[src/rtl/mem_arbiter_pkg.sv]
// Shared definitions for the two-port memory arbiter slice.
// Holds the FSM state encoding and the address/data width defaults
// that the arbiter, its interface and the 32x8 memory agree on.
package mem_arbiter_pkg;

  localparam int unsigned AW_DEF = 5;
  localparam int unsigned DW_DEF = 8;

  typedef enum logic [1:0] {
    IDLE  = 2'd0,
    ISSUE = 2'd1,
    RESP  = 2'd2
  } arb_state_t;

endpackage

[src/rtl/mem_arbiter_if.sv]
// Bundle of every non-clock/reset signal of mem_arbiter.
//   p0_* / p1_*  : request/grant/done handshakes of fetch (0) and load/store (1)
//   mem_*        : registered memory-side controls plus returned read data
//   busy         : arbiter not idle
// slave  = arbiter view, master = CPU + memory view.
interface mem_arbiter_if
  import mem_arbiter_pkg::*;
#(
  parameter int unsigned AW = AW_DEF,
  parameter int unsigned DW = DW_DEF
) ();

  logic          p0_req,   p1_req;
  logic          p0_we,    p1_we;
  logic [AW-1:0] p0_addr,  p1_addr;
  logic [DW-1:0] p0_wdata, p1_wdata;
  logic          p0_gnt,   p1_gnt;
  logic          p0_done,  p1_done;
  logic [DW-1:0] p0_rdata, p1_rdata;

  logic [AW-1:0] mem_addr;
  logic [DW-1:0] mem_data_in;
  logic          mem_rd;
  logic          mem_wr;
  logic [DW-1:0] mem_data_out;
  logic          busy;

  modport slave (
    input  p0_req, p0_we, p0_addr, p0_wdata,
    input  p1_req, p1_we, p1_addr, p1_wdata,
    output p0_gnt, p0_done, p0_rdata,
    output p1_gnt, p1_done, p1_rdata,
    output mem_addr, mem_data_in, mem_rd, mem_wr,
    input  mem_data_out,
    output busy
  );

  modport master (
    output p0_req, p0_we, p0_addr, p0_wdata,
    output p1_req, p1_we, p1_addr, p1_wdata,
    input  p0_gnt, p0_done, p0_rdata,
    input  p1_gnt, p1_done, p1_rdata,
    input  mem_addr, mem_data_in, mem_rd, mem_wr,
    output mem_data_out,
    input  busy
  );

endinterface

[src/rtl/mem_arbiter_rr_arb2.sv]
// rr_arb2: two-input picker.
//   req[1:0]   : pending requests
//   last       : port that won the previous grant
//   fixed_prio : 1 = port 0 wins ties, 0 = port != last wins ties
//   gnt[1:0]   : one-hot winner (zero when no request)
module rr_arb2 (
  input  logic [1:0] req,
  input  logic       last,
  input  logic       fixed_prio,
  output logic [1:0] gnt
);

  always_comb begin
    gnt = req;
    if (&req) begin
      gnt = (fixed_prio || last) ? 2'b01 : 2'b10;
    end
  end

endmodule

[src/rtl/mem_arbiter.sv]
// mem_arbiter: shares the single port of the 32x8 synchronous data memory
// between instruction fetch (port 0) and the load/store unit (port 1).
//   clk, rst : rising-edge clock, synchronous active-high reset
//   bus      : mem_arbiter_if.slave (port handshakes, memory controls, busy)
// Timing: gnt (Mealy) at T, mem_rd/mem_wr at T+1, done/rdata at T+2.
// A new grant may be issued in the RESP cycle, giving 1 access per 2 cycles.
module mem_arbiter
  import mem_arbiter_pkg::*;
#(
  parameter int unsigned AW         = AW_DEF,
  parameter int unsigned DW         = DW_DEF,
  parameter bit          FIXED_PRIO = 1'b0
) (
  input  logic         clk,
  input  logic         rst,
  mem_arbiter_if.slave bus
);

  arb_state_t    state_q;
  logic          owner_q;
  logic          last_q;
  logic          done_q;
  logic          rd_q;
  logic          wr_q;
  logic [AW-1:0] addr_q;
  logic [DW-1:0] data_q;

  logic [1:0]    req;
  logic [1:0]    pick;
  logic          can_grant;
  logic          win;
  logic          sel_we;
  logic [AW-1:0] sel_addr;
  logic [DW-1:0] sel_wdata;

  assign req = {bus.p1_req, bus.p0_req};

  rr_arb2 u_pick (
    .req        (req),
    .last       (last_q),
    .fixed_prio (FIXED_PRIO),
    .gnt        (pick)
  );

  assign can_grant = ((state_q == IDLE) || (state_q == RESP)) && !rst;
  assign win       = pick[1];
  assign sel_we    = win ? bus.p1_we    : bus.p0_we;
  assign sel_addr  = win ? bus.p1_addr  : bus.p0_addr;
  assign sel_wdata = win ? bus.p1_wdata : bus.p0_wdata;

  always_ff @(posedge clk) begin
    if (rst) begin
      state_q <= IDLE;
      owner_q <= 1'b0;
      last_q  <= 1'b1;
      done_q  <= 1'b0;
      rd_q    <= 1'b0;
      wr_q    <= 1'b0;
      addr_q  <= '0;
      data_q  <= '0;
    end else begin
      done_q <= 1'b0;
      case (state_q)
        IDLE, RESP: begin
          if (|req) begin
            addr_q  <= sel_addr;
            data_q  <= sel_wdata;
            rd_q    <= ~sel_we;
            wr_q    <= sel_we;
            owner_q <= win;
            last_q  <= win;
            state_q <= ISSUE;
          end else begin
            state_q <= IDLE;
          end
        end
        ISSUE: begin
          rd_q    <= 1'b0;
          wr_q    <= 1'b0;
          done_q  <= 1'b1;
          state_q <= RESP;
        end
        default: begin
          rd_q    <= 1'b0;
          wr_q    <= 1'b0;
          state_q <= IDLE;
        end
      endcase
    end
  end

  assign bus.p0_gnt = can_grant & pick[0];
  assign bus.p1_gnt = can_grant & pick[1];

  // done is registered but masked by rst so a RESP cycle caught by reset
  // reports nothing; the abandoned access never completes.
  assign bus.p0_done  = done_q & ~owner_q & ~rst;
  assign bus.p1_done  = done_q &  owner_q & ~rst;
  assign bus.p0_rdata = bus.mem_data_out;
  assign bus.p1_rdata = bus.mem_data_out;

  assign bus.mem_addr    = addr_q;
  assign bus.mem_data_in = data_q;
  assign bus.mem_rd      = rd_q;
  assign bus.mem_wr      = wr_q;
  assign bus.busy        = (state_q != IDLE);

endmodule

[src/flat_wrapper.sv]
// flat-port wrapper written by rule: the top's interface ports become plain ports
module mem_arbiter_flat import mem_arbiter_pkg::*;
#(
  parameter int unsigned AW         = AW_DEF,
  parameter int unsigned DW         = DW_DEF,
  parameter bit          FIXED_PRIO = 1'b0
)
  (clk, rst, bus_p0_req, bus_p0_we, bus_p0_addr, bus_p0_wdata, bus_p1_req, bus_p1_we, bus_p1_addr, bus_p1_wdata, bus_p0_gnt, bus_p0_done, bus_p0_rdata, bus_p1_gnt, bus_p1_done, bus_p1_rdata, bus_mem_addr, bus_mem_data_in, bus_mem_rd, bus_mem_wr, bus_mem_data_out, bus_busy);
  mem_arbiter_if #(.AW(AW), .DW(DW)) bus_i ();
  input  logic clk;
  input  logic rst;
  input wire logic [$bits(bus_i.p0_req)-1:0] bus_p0_req;
  input wire logic [$bits(bus_i.p0_we)-1:0] bus_p0_we;
  input wire logic [$bits(bus_i.p0_addr)-1:0] bus_p0_addr;
  input wire logic [$bits(bus_i.p0_wdata)-1:0] bus_p0_wdata;
  input wire logic [$bits(bus_i.p1_req)-1:0] bus_p1_req;
  input wire logic [$bits(bus_i.p1_we)-1:0] bus_p1_we;
  input wire logic [$bits(bus_i.p1_addr)-1:0] bus_p1_addr;
  input wire logic [$bits(bus_i.p1_wdata)-1:0] bus_p1_wdata;
  output wire logic [$bits(bus_i.p0_gnt)-1:0] bus_p0_gnt;
  output wire logic [$bits(bus_i.p0_done)-1:0] bus_p0_done;
  output wire logic [$bits(bus_i.p0_rdata)-1:0] bus_p0_rdata;
  output wire logic [$bits(bus_i.p1_gnt)-1:0] bus_p1_gnt;
  output wire logic [$bits(bus_i.p1_done)-1:0] bus_p1_done;
  output wire logic [$bits(bus_i.p1_rdata)-1:0] bus_p1_rdata;
  output wire logic [$bits(bus_i.mem_addr)-1:0] bus_mem_addr;
  output wire logic [$bits(bus_i.mem_data_in)-1:0] bus_mem_data_in;
  output wire logic [$bits(bus_i.mem_rd)-1:0] bus_mem_rd;
  output wire logic [$bits(bus_i.mem_wr)-1:0] bus_mem_wr;
  input wire logic [$bits(bus_i.mem_data_out)-1:0] bus_mem_data_out;
  output wire logic [$bits(bus_i.busy)-1:0] bus_busy;
  assign bus_i.p0_req = bus_p0_req;
  assign bus_i.p0_we = bus_p0_we;
  assign bus_i.p0_addr = bus_p0_addr;
  assign bus_i.p0_wdata = bus_p0_wdata;
  assign bus_i.p1_req = bus_p1_req;
  assign bus_i.p1_we = bus_p1_we;
  assign bus_i.p1_addr = bus_p1_addr;
  assign bus_i.p1_wdata = bus_p1_wdata;
  assign bus_p0_gnt = bus_i.p0_gnt;
  assign bus_p0_done = bus_i.p0_done;
  assign bus_p0_rdata = bus_i.p0_rdata;
  assign bus_p1_gnt = bus_i.p1_gnt;
  assign bus_p1_done = bus_i.p1_done;
  assign bus_p1_rdata = bus_i.p1_rdata;
  assign bus_mem_addr = bus_i.mem_addr;
  assign bus_mem_data_in = bus_i.mem_data_in;
  assign bus_mem_rd = bus_i.mem_rd;
  assign bus_mem_wr = bus_i.mem_wr;
  assign bus_i.mem_data_out = bus_mem_data_out;
  assign bus_busy = bus_i.busy;
  mem_arbiter #(.AW(AW), .DW(DW), .FIXED_PRIO(FIXED_PRIO)) u_core (.clk(clk), .rst(rst), .bus(bus_i));
endmodule
[config.mk]
export PLATFORM = ihp-sg13g2
export DESIGN_NAME = mem_arbiter_flat
export DESIGN_NICKNAME = d
export VERILOG_FILES = /design/src/rtl/mem_arbiter_pkg.sv /design/src/rtl/mem_arbiter_if.sv /design/src/rtl/mem_arbiter_rr_arb2.sv /design/src/rtl/mem_arbiter.sv /design/src/flat_wrapper.sv
export SDC_FILE = /design/constraint.sdc
export NUM_CORES = 1
export LEC_CHECK = 0
export BUFFER_PORTS_ARGS = -buffer_cell sg13g2_buf_4
export CORE_UTILIZATION = 42
export DETAILED_ROUTE_END_ITERATION = 10
export PLACE_DENSITY = 0.77
export SYNTH_ARGS = -nofsm -noshare
export SYNTH_HDL_FRONTEND = slang
export SYNTH_HIERARCHICAL = 1
export SYNTH_SLANG_ARGS = --single-unit
[constraint.sdc]
create_clock -name clk -period 1.23 [get_ports clk]
set_clock_uncertainty 0.2 [all_clocks]
set_input_delay 0.246 -clock clk [delete_from_list [all_inputs] [get_ports clk]]
set_output_delay 0.246 -clock clk [all_outputs]
set_load 0.02 [all_outputs]
==> results.sh, run 1 <==
export IMPL_status="complete, but fails checks"
export IMPL_violations="setup timing"
export IMPL_die_y_microns=110
export IMPL_antenna_found_initial=0
export IMPL_die_w_microns=110
export IMPL_dp_hpwl_microns=3930
export IMPL_seqCellArea_sq_um=983
export IMPL_min_path_type="in -> reg"
export IMPL_rsz0062_at_grt="yes"
export IMPL_grt_overflow=0
export IMPL_min_from="rst"
export IMPL_track_usage=0.0555
export IMPL_ant_nets=0
export IMPL_ys_top_cells_by_area="dfrbpq_1, nor3_2, mux2_1"
export IMPL_crit_buf_inv=3
export IMPL_slowest_delay_ns=0.20
export IMPL_dpl_cell_area_sq_um=3040
export IMPL_drt_iter0_drc=57
export IMPL_drt_wirelength_per_cell_microns=24.3
export IMPL_drtPass1Iterations=4
export IMPL_max_cap_violations=0
export IMPL_holdWs_ns=0.0294
export IMPL_timing_final_crit_period_ns=1.31
export IMPL_stdcell_area_sq_um=3310
export IMPL_critPathRequiredTime_ns=1.09
export IMPL_drive_above_1_share=0.490
export IMPL_die_area_sq_um=12100
export IMPL_coreArea_sq_um=5340
export IMPL_endpoint_kind="register"
export IMPL_fin_nets=250
export IMPL_vias_per_cell=5.32
export IMPL_taps=0
export IMPL_hold_depth=2
export IMPL_cp_slowest_cell="dfrbpq_2"
export IMPL_ir_worst_vdd_mv=2.35
export IMPL_io_buffer_count=51
export IMPL_finalWorstSetupSlack_ns=-0.0832
export IMPL_multi_input_area_sq_um=1020
export IMPL_p_per_area_nw_per_um2=490
export IMPL_syn_avg_cell_area_sq_um=18.0
export IMPL_ys_seq_area_frac=0.417
export IMPL_area_growth_pct=40.7
export IMPL_fmax_mhz=762
export IMPL_grt_max_degree=9
export IMPL_cts_sinks=20
export IMPL_grt_pass1_vias=1076
export IMPL_synth_area_sq_um=2350
export IMPL_r2r_end="u_core/bus.mem_addr[3]"
export IMPL_drv_fanout=0
export IMPL_synth_top_cell_area_share=0.417
export IMPL_grt_pass1_wl_microns=7350
export IMPL_finalHoldViolations=0
export IMPL_clk_pin_slew_ns=0.04
export IMPL_whs_endpoint="u_core/bus.mem_addr[0]"
export IMPL_arrival_ns=1.18
export IMPL_wl_microns=5050
export IMPL_cp_top_family="simple AND/OR/NAND/NOR gates"
export IMPL_finalSetupViolCount=16
export IMPL_worstSetupPathType="reg -> reg"
export IMPL_hold_buffers=0
export IMPL_yosysMostFrequentCell="dfrbpq_1"
export IMPL_synthTopCellsByCount="dfrbpq_1, buf_1, nor3_1, nor3_2, a21oi_1"
export IMPL_cp_start_kind="register"
export IMPL_synth_top_cell_by_area="dfrbpq_1"
export IMPL_ys_seq_elements=20
export IMPL_ys_flop_type="dfrbpq_1"
export IMPL_timing_final_crit_share=1.07
export IMPL_ff2ff_path_depth=8
export IMPL_gp_congestion=0.547
export IMPL_diodes=0
export IMPL_synth_cell_type_count=24
export IMPL_worst_slew_pin_slew_ns=0.234
export IMPL_cts_tree="done"
export IMPL_relSlewSlack=0.907
export IMPL_root_buffer="buf_4"
export IMPL_crit_chain="o21ai_1, and2_2, buf_2, buf_8, buf_8, mux2_1, nor3_2, nor3_2"
export IMPL_utilization=0.619
export IMPL_fillCellCount=278
export IMPL_ys_warnings_count=5
export IMPL_numCtsBuffers=5
export IMPL_rows=19
export IMPL_drv_slew=0
export IMPL_cp_max_fo=8
export IMPL_start_util=0.440
export IMPL_synthCells=131
export IMPL_clk_latency_ns=0.19
export IMPL_clock_path_buffers=2
export IMPL_r2r_start="u_core/last_q"
export IMPL_htree_levels=2
export IMPL_dr_total_vias=1106
export IMPL_ios=76
export IMPL_r2r_slack_ns=-0.08
export IMPL_drc=0
export IMPL_place_ws_ns=-0.0380
export IMPL_p_leak_nw=155
through the flow:
step / TNS, ns / total power, mW / cells
3_3_place_gp: -0.0979 / 1.29 / 193
4_1_cts: -0.410 / 1.60 / 200
5_1_grt: -1.97 / 1.69 / 208
6_report: -0.819 / 1.62 / 208
2_1_floorplan: 0 / 1.20 / 151
3_5_place_dp: -0.206 / 1.30 / 193
cell families after synthesis:
group                  Yosys count  synth area share
and+or+nand+nor                 44             0.216
buffers and inverters           31             0.167
AOI/OAI and AO/OA               20            0.0818
DFF                             20             0.417
muxes                           14             0.113
other                            2           0.00617
flip-flops by register name, indices dropped and copies added (netlist names):
signal                  flops
u_core/bus.mem_rd           1
u_core/owner_q              1
u_core/bus.mem_wr           1
u_core/done_q               1
u_core/state_q              2
u_core/last_q               1
u_core/bus.mem_data_in      8
u_core/bus.mem_addr         5
metal layers:
| layer | wire, microns | track usage |
|---|---|---|
| Metal3 | 1840 | 0.0728 |
| Metal2 | 3110 | 0.161 |
| Metal5 | 0 | 0 |
| Metal4 | 90 | 0.000799 |
layout by cell type, fill, tap and decap left out:
cell type  instances
a21oi_1           13
a21oi_2            2
and2_1             1
and2_2             2
buf_1             18
buf_2              3
buf_4             55
buf_8              7
dfrbpq_1          18
dfrbpq_2           2
inv_1              4
inv_2              1
mux2_1             8
mux2_2             6
nand2_1            1
nand3_1            2
nand3b_1           1
nor2_1             2
nor2_2             3
nor3_1             9
nor3_2            21
o21ai_1            5
or2_1              2
tiehi             20
tielo              2
how the worst max path moves through the flow:
stage                             start  slack, ns                   endpoint  cells after the start
final                     u_core/last_q      -0.08     u_core/bus.mem_addr[3]                      8
after global routing      u_core/last_q      -0.15                 bus_p1_gnt                      5
after CTS                 u_core/last_q      -0.09                 bus_p1_gnt                      5
after detailed placement     bus_p0_req      -0.04  u_core/bus.mem_data_in[2]                      7
after global placement       bus_p0_req      -0.02  u_core/bus.mem_data_in[0]                      7
after floorplan              bus_p0_req       0.06     u_core/bus.mem_addr[1]                      7
report_power, final:
| part | total [mW] | internal, mW | switching, mW |
|---|---|---|---|
| logic | 0.364 | 0.202 | 0.161 |
| registers | 0.966 | 0.944 | 0.0220 |
| clock network | 0.293 | 0.149 | 0.144 |
| total | 1.62 | 1.30 | 0.327 |
layout make-up:
cell class                      instances  share of cell area
Clock buffer                            5              0.0219
Multi-Input combinational cell         78               0.307
Tie cell                               22              0.0482
Inverter                                5             0.00877
Sequential cell                        20               0.297
Timing Repair Buffer                   78               0.317
what timing repair did:
action	CTS	global route
setup buffers	2	8
pin swaps	2	5
gates resized for setup	6	12
hold endpoints to repair	0	0
endpoints found under the setup margin	2	18
No activity file was read; power rests on OpenSTA's default activity.
==> inputs of run 2 (changes only) <==
--- a/config.mk
+++ b/config.mk
@@ -6,9 +6,10 @@
 export NUM_CORES = 1
 export LEC_CHECK = 0
 export BUFFER_PORTS_ARGS = -buffer_cell sg13g2_buf_4
-export CORE_UTILIZATION = 42
+export CORE_MARGIN = 20
+export CORE_UTILIZATION = 47
 export DETAILED_ROUTE_END_ITERATION = 10
-export PLACE_DENSITY = 0.77
+export PLACE_DENSITY = 0.81
 export SYNTH_ARGS = -nofsm -noshare
 export SYNTH_HDL_FRONTEND = slang
 export SYNTH_HIERARCHICAL = 1
==> constraint.sdc (replaced) <==
create_clock -name clk -period 1.4 [get_ports clk]
set_clock_uncertainty 0.2 [all_clocks]
set_input_delay 0.28 -clock clk [delete_from_list [all_inputs] [get_ports clk]]
set_output_delay 0.28 -clock clk [all_outputs]
set_load 0.02 [all_outputs]
==> run 2 against run 1 <==
  * The run now ends clean
  * Non-clock buffer count down 13
  * Total power down 14%
  * Final cell count down 6.3%
  * Largest cell class is now sequential cells
==> results.sh, run 2 (synthesized netlist as in run 1, its figures left out) <==
export IMPL_min_path_type="in -> reg"
export IMPL_drtPass1Iterations=4
export IMPL_largest_reg_flops=8
export IMPL_grt_pass1_wl_microns=7350
export IMPL_worstSetupPathType="reg -> out"
export IMPL_use_metal4=0.000395
export IMPL_finalWorstSetupSlack_ns=0.0495
export IMPL_grt_busiest_layer="Metal2"
export IMPL_fmax_mhz=740
export IMPL_timing_final_crit_period_ns=1.35
export IMPL_cp_max_fo=5
export IMPL_routedLengthmetal2_microns=2930
export IMPL_grt_use_metal3=0.0751
export IMPL_cp_slowest_cell="dfrbpq_2"
export IMPL_r2r_start="u_core/last_q"
export IMPL_p_leak_nw=132
export IMPL_endpoint_kind="output port"
export IMPL_hold_depth=2
export IMPL_critPathRequiredTime_ns=0.92
export IMPL_p_per_area_nw_per_um2=452
export IMPL_setup_tns_ns=0
export IMPL_utilization=0.640
export IMPL_start_util=0.490
export IMPL_slowest_delay_ns=0.20
export IMPL_cts_sinks=20
export IMPL_drv_slew=0
export IMPL_finalSetupViolCount=0
export IMPL_vias_per_cell=5.26
export IMPL_wl_microns=4810
export IMPL_die_y_microns=111
export IMPL_timing_final_crit_share=0.965
export IMPL_route_metal3_wl_microns=1830
export IMPL_holdWs_ns=0.0768
export IMPL_area_growth_pct=30.6
export IMPL_diodes=0
export IMPL_die_w_microns=111
export IMPL_clock_path_buffers=2
export IMPL_layout_commonest_cell="buf_4"
export IMPL_drt_iter0_drc=44
export IMPL_track_usage=0.0561
export IMPL_grt_max_degree=9
export IMPL_drt_wirelength_per_cell_microns=24.6
export IMPL_taps=0
export IMPL_fillCellCount=245
export IMPL_grt_overflow=0
export IMPL_grt_pass1_vias=1077
export IMPL_rows=18
export IMPL_drv_fanout=0
export IMPL_root_buffer="buf_4"
export IMPL_htree_levels=2
export IMPL_numCtsBuffers=5
export IMPL_cp_start_kind="register"
export IMPL_dr_total_vias=1026
export IMPL_io_buffer_count=51
export IMPL_place_ws_ns=0.0230
export IMPL_gp_congestion=0.553
export IMPL_ant_nets=0
export IMPL_crit_chain="o21ai_1, and2_2, buf_8, and2_1, buf_4"
export IMPL_worst_slew_pin_slew_ns=0.230
export IMPL_r2r_end="u_core/bus.mem_data_in[3]"
export IMPL_coreArea_sq_um=4800
export IMPL_drive_above_1_share=0.446
export IMPL_dp_hpwl_microns=4090
export IMPL_finalHoldViolations=0
export IMPL_r2r_slack_ns=0.11
export IMPL_status="completed"
export IMPL_fin_nets=237
export IMPL_cts_tree="done"
export IMPL_layout_common_cells="buf_4, tiehi, dfrbpq_1, nor3_1, nor3_2"
export IMPL_max_cap_violations=0
export IMPL_die_area_sq_um=12300
export IMPL_rsz0062_at_grt="yes"
export IMPL_min_from="rst"
export IMPL_arrival_ns=0.87
export IMPL_ir_worst_vdd_mv=3.56
export IMPL_ios=76
export IMPL_antenna_found_initial=0
export IMPL_relSlewSlack=0.908
export IMPL_grt_use_metal2=0.161
export IMPL_clk_latency_ns=0.19
export IMPL_whs_endpoint="u_core/bus.mem_data_in[6]"
export IMPL_ff2ff_path_depth=7
export IMPL_route_metal4_wl_microns=44
export IMPL_clk_pin_slew_ns=0.04
export IMPL_drc=0
## run 2: cell type report
class | instances | area (sq um) | share of cell area
sequential | 20 | 982 | 0.320
multi-input combinational | 78 | 967 | 0.315
timing repair buffer | 65 | 862 | 0.281
tie | 22 | 160 | 0.0520
clock buffer | 5 | 72.6 | 0.0236
inverter | 5 | 29.0 | 0.00945
## run 2: routing by layer
metal   vias up  share of wire
Metal3       17           0.38
Metal1      560              -
Metal2      449           0.61
Metal4        0         0.0092
Metal5        -              0
## run 2: worst max path at each step
| stage | slack, ns | cells past startpoint | endpoint | from |
|---|---|---|---|---|
| after global routing | -0.006 | 5 | bus_p1_gnt | u_core/last_q |
| after floorplan | 0.17 | 3 | bus_p0_done | rst |
| after detailed placement | 0.02 | 7 | u_core/bus.mem_data_in[4] | bus_p0_req |
| after CTS | 0.006 | 5 | bus_p1_gnt | u_core/last_q |
| final | 0.05 | 5 | bus_p1_gnt | u_core/last_q |
| after global placement | 0.05 | 7 | u_core/bus.mem_data_in[4] | bus_p0_req |
## run 2: timing repair
action	4_1_cts	5_1_grt
pin swaps	1	1
setup buffers	1	0
gates cloned	0	0
hold buffers	0	0
gates resized for setup	1	5
endpoints found under the setup margin	1	8
## run 2: critical path, delay by kind of cell (launching register included)
| family | cells | cell delay, ns |
|---|---|---|
| AO/OA/AOI/OAI | 1 | 0.08 |
| buffers and inverters | 2 | 0.18 |
| flip-flops | 1 | 0.20 |
| AND/OR/NAND/NOR | 2 | 0.22 |
## run 2: power by group
group,internal (mW),switching (mW)
clock network,0.131,0.129
logic,0.152,0.128
registers,0.828,0.0199
## run 2: metrics by stage
stage	cell area [sq um]	std cells	total power, mW
floorplan	2500	151	1.05
global placement	2970	189	1.13
detailed placement	2970	189	1.13
CTS	3060	195	1.39
global route	3070	195	1.45
finish	3070	195	1.39
==> inputs of run 3 (changes only) <==
--- a/config.mk
+++ b/config.mk
@@ -10,6 +10,7 @@
 export CORE_UTILIZATION = 47
 export DETAILED_ROUTE_END_ITERATION = 10
 export PLACE_DENSITY = 0.81
+export RECOVER_POWER = 100
 export SYNTH_ARGS = -nofsm -noshare
 export SYNTH_HDL_FRONTEND = slang
 export SYNTH_HIERARCHICAL = 1
==> run 3 against run 2 <==
  * Worst setup slack worse by 0.00053 ns
  * Final cell count unchanged
  * Sequential cell count stayed put
  * Via count fell by 0.58%
  * Register-to-register slack barely moved
  * Total power fell by 1.9%
  * First-iteration DRC count grew 11%
  * Die area is the same
  * Clock power barely moved
  * Clock-buffer cell count is the same
  * Routed wire length is 0.12% higher
  * Critical path depth is the same
  * Critical path type unchanged
  * Largest power group unchanged
  * Highest routed layer unchanged
==> results.sh, run 3 (synthesized netlist as in run 1, its figures left out) <==
export IMPL_status="completed"
export IMPL_max_cap_violations=0
export IMPL_coreArea_sq_um=4800
export IMPL_arrival_ns=0.87
export IMPL_area_growth_pct=25.7
export IMPL_largest_reg_flops=8
export IMPL_clock_path_buffers=2
export IMPL_drt_wirelength_per_cell_microns=24.7
export IMPL_min_path_type="in -> reg"
export IMPL_stdcell_area_sq_um=2960
export IMPL_drive_above_1_share=0.364
export IMPL_min_from="rst"
export IMPL_timing_final_crit_period_ns=1.35
export IMPL_grt_overflow=0
export IMPL_crit_chain="o21ai_1, and2_2, buf_8, and2_1, buf_4"
export IMPL_ff2ff_path_depth=7
export IMPL_fin_nets=237
export IMPL_finalSetupViolCount=0
export IMPL_timing_final_crit_share=0.965
export IMPL_grt_pass1_wl_microns=7350
export IMPL_power_frac_comb=0.188
export IMPL_critPathRequiredTime_ns=0.92
export IMPL_p_leak_nw=136
export IMPL_vias_per_cell=5.23
export IMPL_utilization=0.616
export IMPL_layout_commonest_cell="buf_4"
export IMPL_start_util=0.490
export IMPL_worst_slew_pin_slew_ns=0.227
export IMPL_hold_depth=2
export IMPL_drv_slew=0
export IMPL_endpoint_kind="output port"
export IMPL_drv_fanout=0
export IMPL_io_buffer_count=51
export IMPL_r2r_start="u_core/last_q"
export IMPL_diodes=0
export IMPL_slowest_delay_ns=0.20
export IMPL_r2r_slack_ns=0.11
export IMPL_fillCellCount=255
export IMPL_numCtsBuffers=5
export IMPL_route_metal3_wl_microns=1840
export IMPL_route_metal4_wl_microns=42
export IMPL_seq_power_share=0.621
export IMPL_finalWorstSetupSlack_ns=0.0489
export IMPL_net_switching_power_mw=0.275
export IMPL_drtPass1Iterations=4
export IMPL_gp_congestion=0.553
export IMPL_grt_pass1_vias=1077
export IMPL_ir_worst_vdd_mv=3.57
export IMPL_r2r_end="u_core/bus.mem_data_in[3]"
export IMPL_swShare=0.202
export IMPL_antenna_found_initial=0
export IMPL_dp_hpwl_microns=4090
export IMPL_whs_endpoint="u_core/bus.mem_data_in[6]"
export IMPL_cp_max_fo=5
export IMPL_finalHoldViolations=0
export IMPL_clk_latency_ns=0.19
export IMPL_clockPowerShare=0.192
export IMPL_cts_tree="done"
export IMPL_dpl_cell_area_sq_um=2970
export IMPL_taps=0
export IMPL_root_buffer="buf_4"
export IMPL_rows=18
export IMPL_fmax_mhz=740
export IMPL_relSlewSlack=0.909
export IMPL_cp_slowest_cell="dfrbpq_2"
export IMPL_grt_max_degree=9
export IMPL_drc=0
export IMPL_rsz0062_at_grt="yes"
export IMPL_place_ws_ns=0.0230
export IMPL_ios=76
export IMPL_worstSetupPathType="reg -> out"
export IMPL_wl_microns=4810
export IMPL_die_w_microns=111
export IMPL_cts_sinks=20
export IMPL_drt_iter0_drc=49
export IMPL_p_int_mw=1.09
export IMPL_dr_total_vias=1020
export IMPL_htree_levels=2
export IMPL_layout_common_cells="buf_4, buf_1, tiehi, dfrbpq_1"
export IMPL_ant_nets=0
export IMPL_track_usage=0.0561
export IMPL_routedLengthmetal2_microns=2930
export IMPL_cp_start_kind="register"
export IMPL_p_per_area_nw_per_um2=461
export IMPL_clk_pin_slew_ns=0.04
export IMPL_hold_buffers=0
export IMPL_die_area_sq_um=12300
export IMPL_die_y_microns=111
export IMPL_setup_tns_ns=0
run 3: cell types whose count changed in the layout (fill, tap and decap cells not counted):
cell / before / now
buf_4: 56 / 40
buf_1: 11 / 27
run 3: power by group through the flow:
stage / clock network [mW] / registers (mW) / logic [mW]
floorplan: 0 / 0.872 / 0.182
global placement: 0 / 0.855 / 0.271
detailed placement: 0 / 0.856 / 0.276
CTS: 0.267 / 0.848 / 0.278
global route: 0.294 / 0.849 / 0.277
finish: 0.261 / 0.846 / 0.256
run 3: cell type report:
| cell class | instances | area (sq um) | share of cell area |
|---|---|---|---|
| Inverter | 5 | 29.0 | 0.00982 |
| Sequential cell | 20 | 982 | 0.332 |
| Multi-Input combinational cell | 78 | 967 | 0.327 |
| Timing Repair Buffer | 65 | 746 | 0.252 |
| Tie cell | 22 | 160 | 0.0540 |
| Clock buffer | 5 | 72.6 | 0.0246 |
run 3: worst max-delay path, delay by kind of cell, from the launching register on:
family          cells  cell delay (ns)
simple gates        2             0.22
flops               1             0.20
compound gates      1             0.08
buf+inv             2             0.18
run 3: repair_timing:
item / in CTS / in global routing
gates resized for setup: 1 / 5
setup buffers: 1 / 0
cloned: 0 / 0
pin swaps: 1 / 1
setup endpoints to repair: 1 / 8
run 3: per-stage QoR:
stage / hold slack (ns) / std cells / total power [mW]
after global routing: 0.0724 / 195 / 1.42
after global placement: 0.0620 / 189 / 1.13
after floorplan: 0.0464 / 151 / 1.05
final: 0.0758 / 195 / 1.36
after detailed placement: 0.0685 / 189 / 1.13
after CTS: 0.0731 / 195 / 1.39
run 3: worst max-delay path by stage:
stage / startpoint / to / slack, ns / depth (start not counted)
5_1_grt: u_core/last_q / bus_p1_gnt / -0.006 / 5
3_5_place_dp: bus_p0_req / u_core/bus.mem_data_in[4] / 0.02 / 7
4_1_cts: u_core/last_q / bus_p1_gnt / 0.006 / 5
3_3_place_gp: bus_p0_req / u_core/bus.mem_data_in[4] / 0.05 / 7
2_1_floorplan: rst / bus_p0_done / 0.17 / 3
6_report: u_core/last_q / bus_p1_gnt / 0.05 / 5
run 3: metal layers:
metal | up-vias | GRT usage | share of wire
Metal3 | 15 | 0.0751 | 0.38
Metal5 | - | 0 | 0
Metal1 | 557 | - | -
Metal2 | 448 | 0.161 | 0.61
Metal4 | 0 | 0.000395 | 0.0087
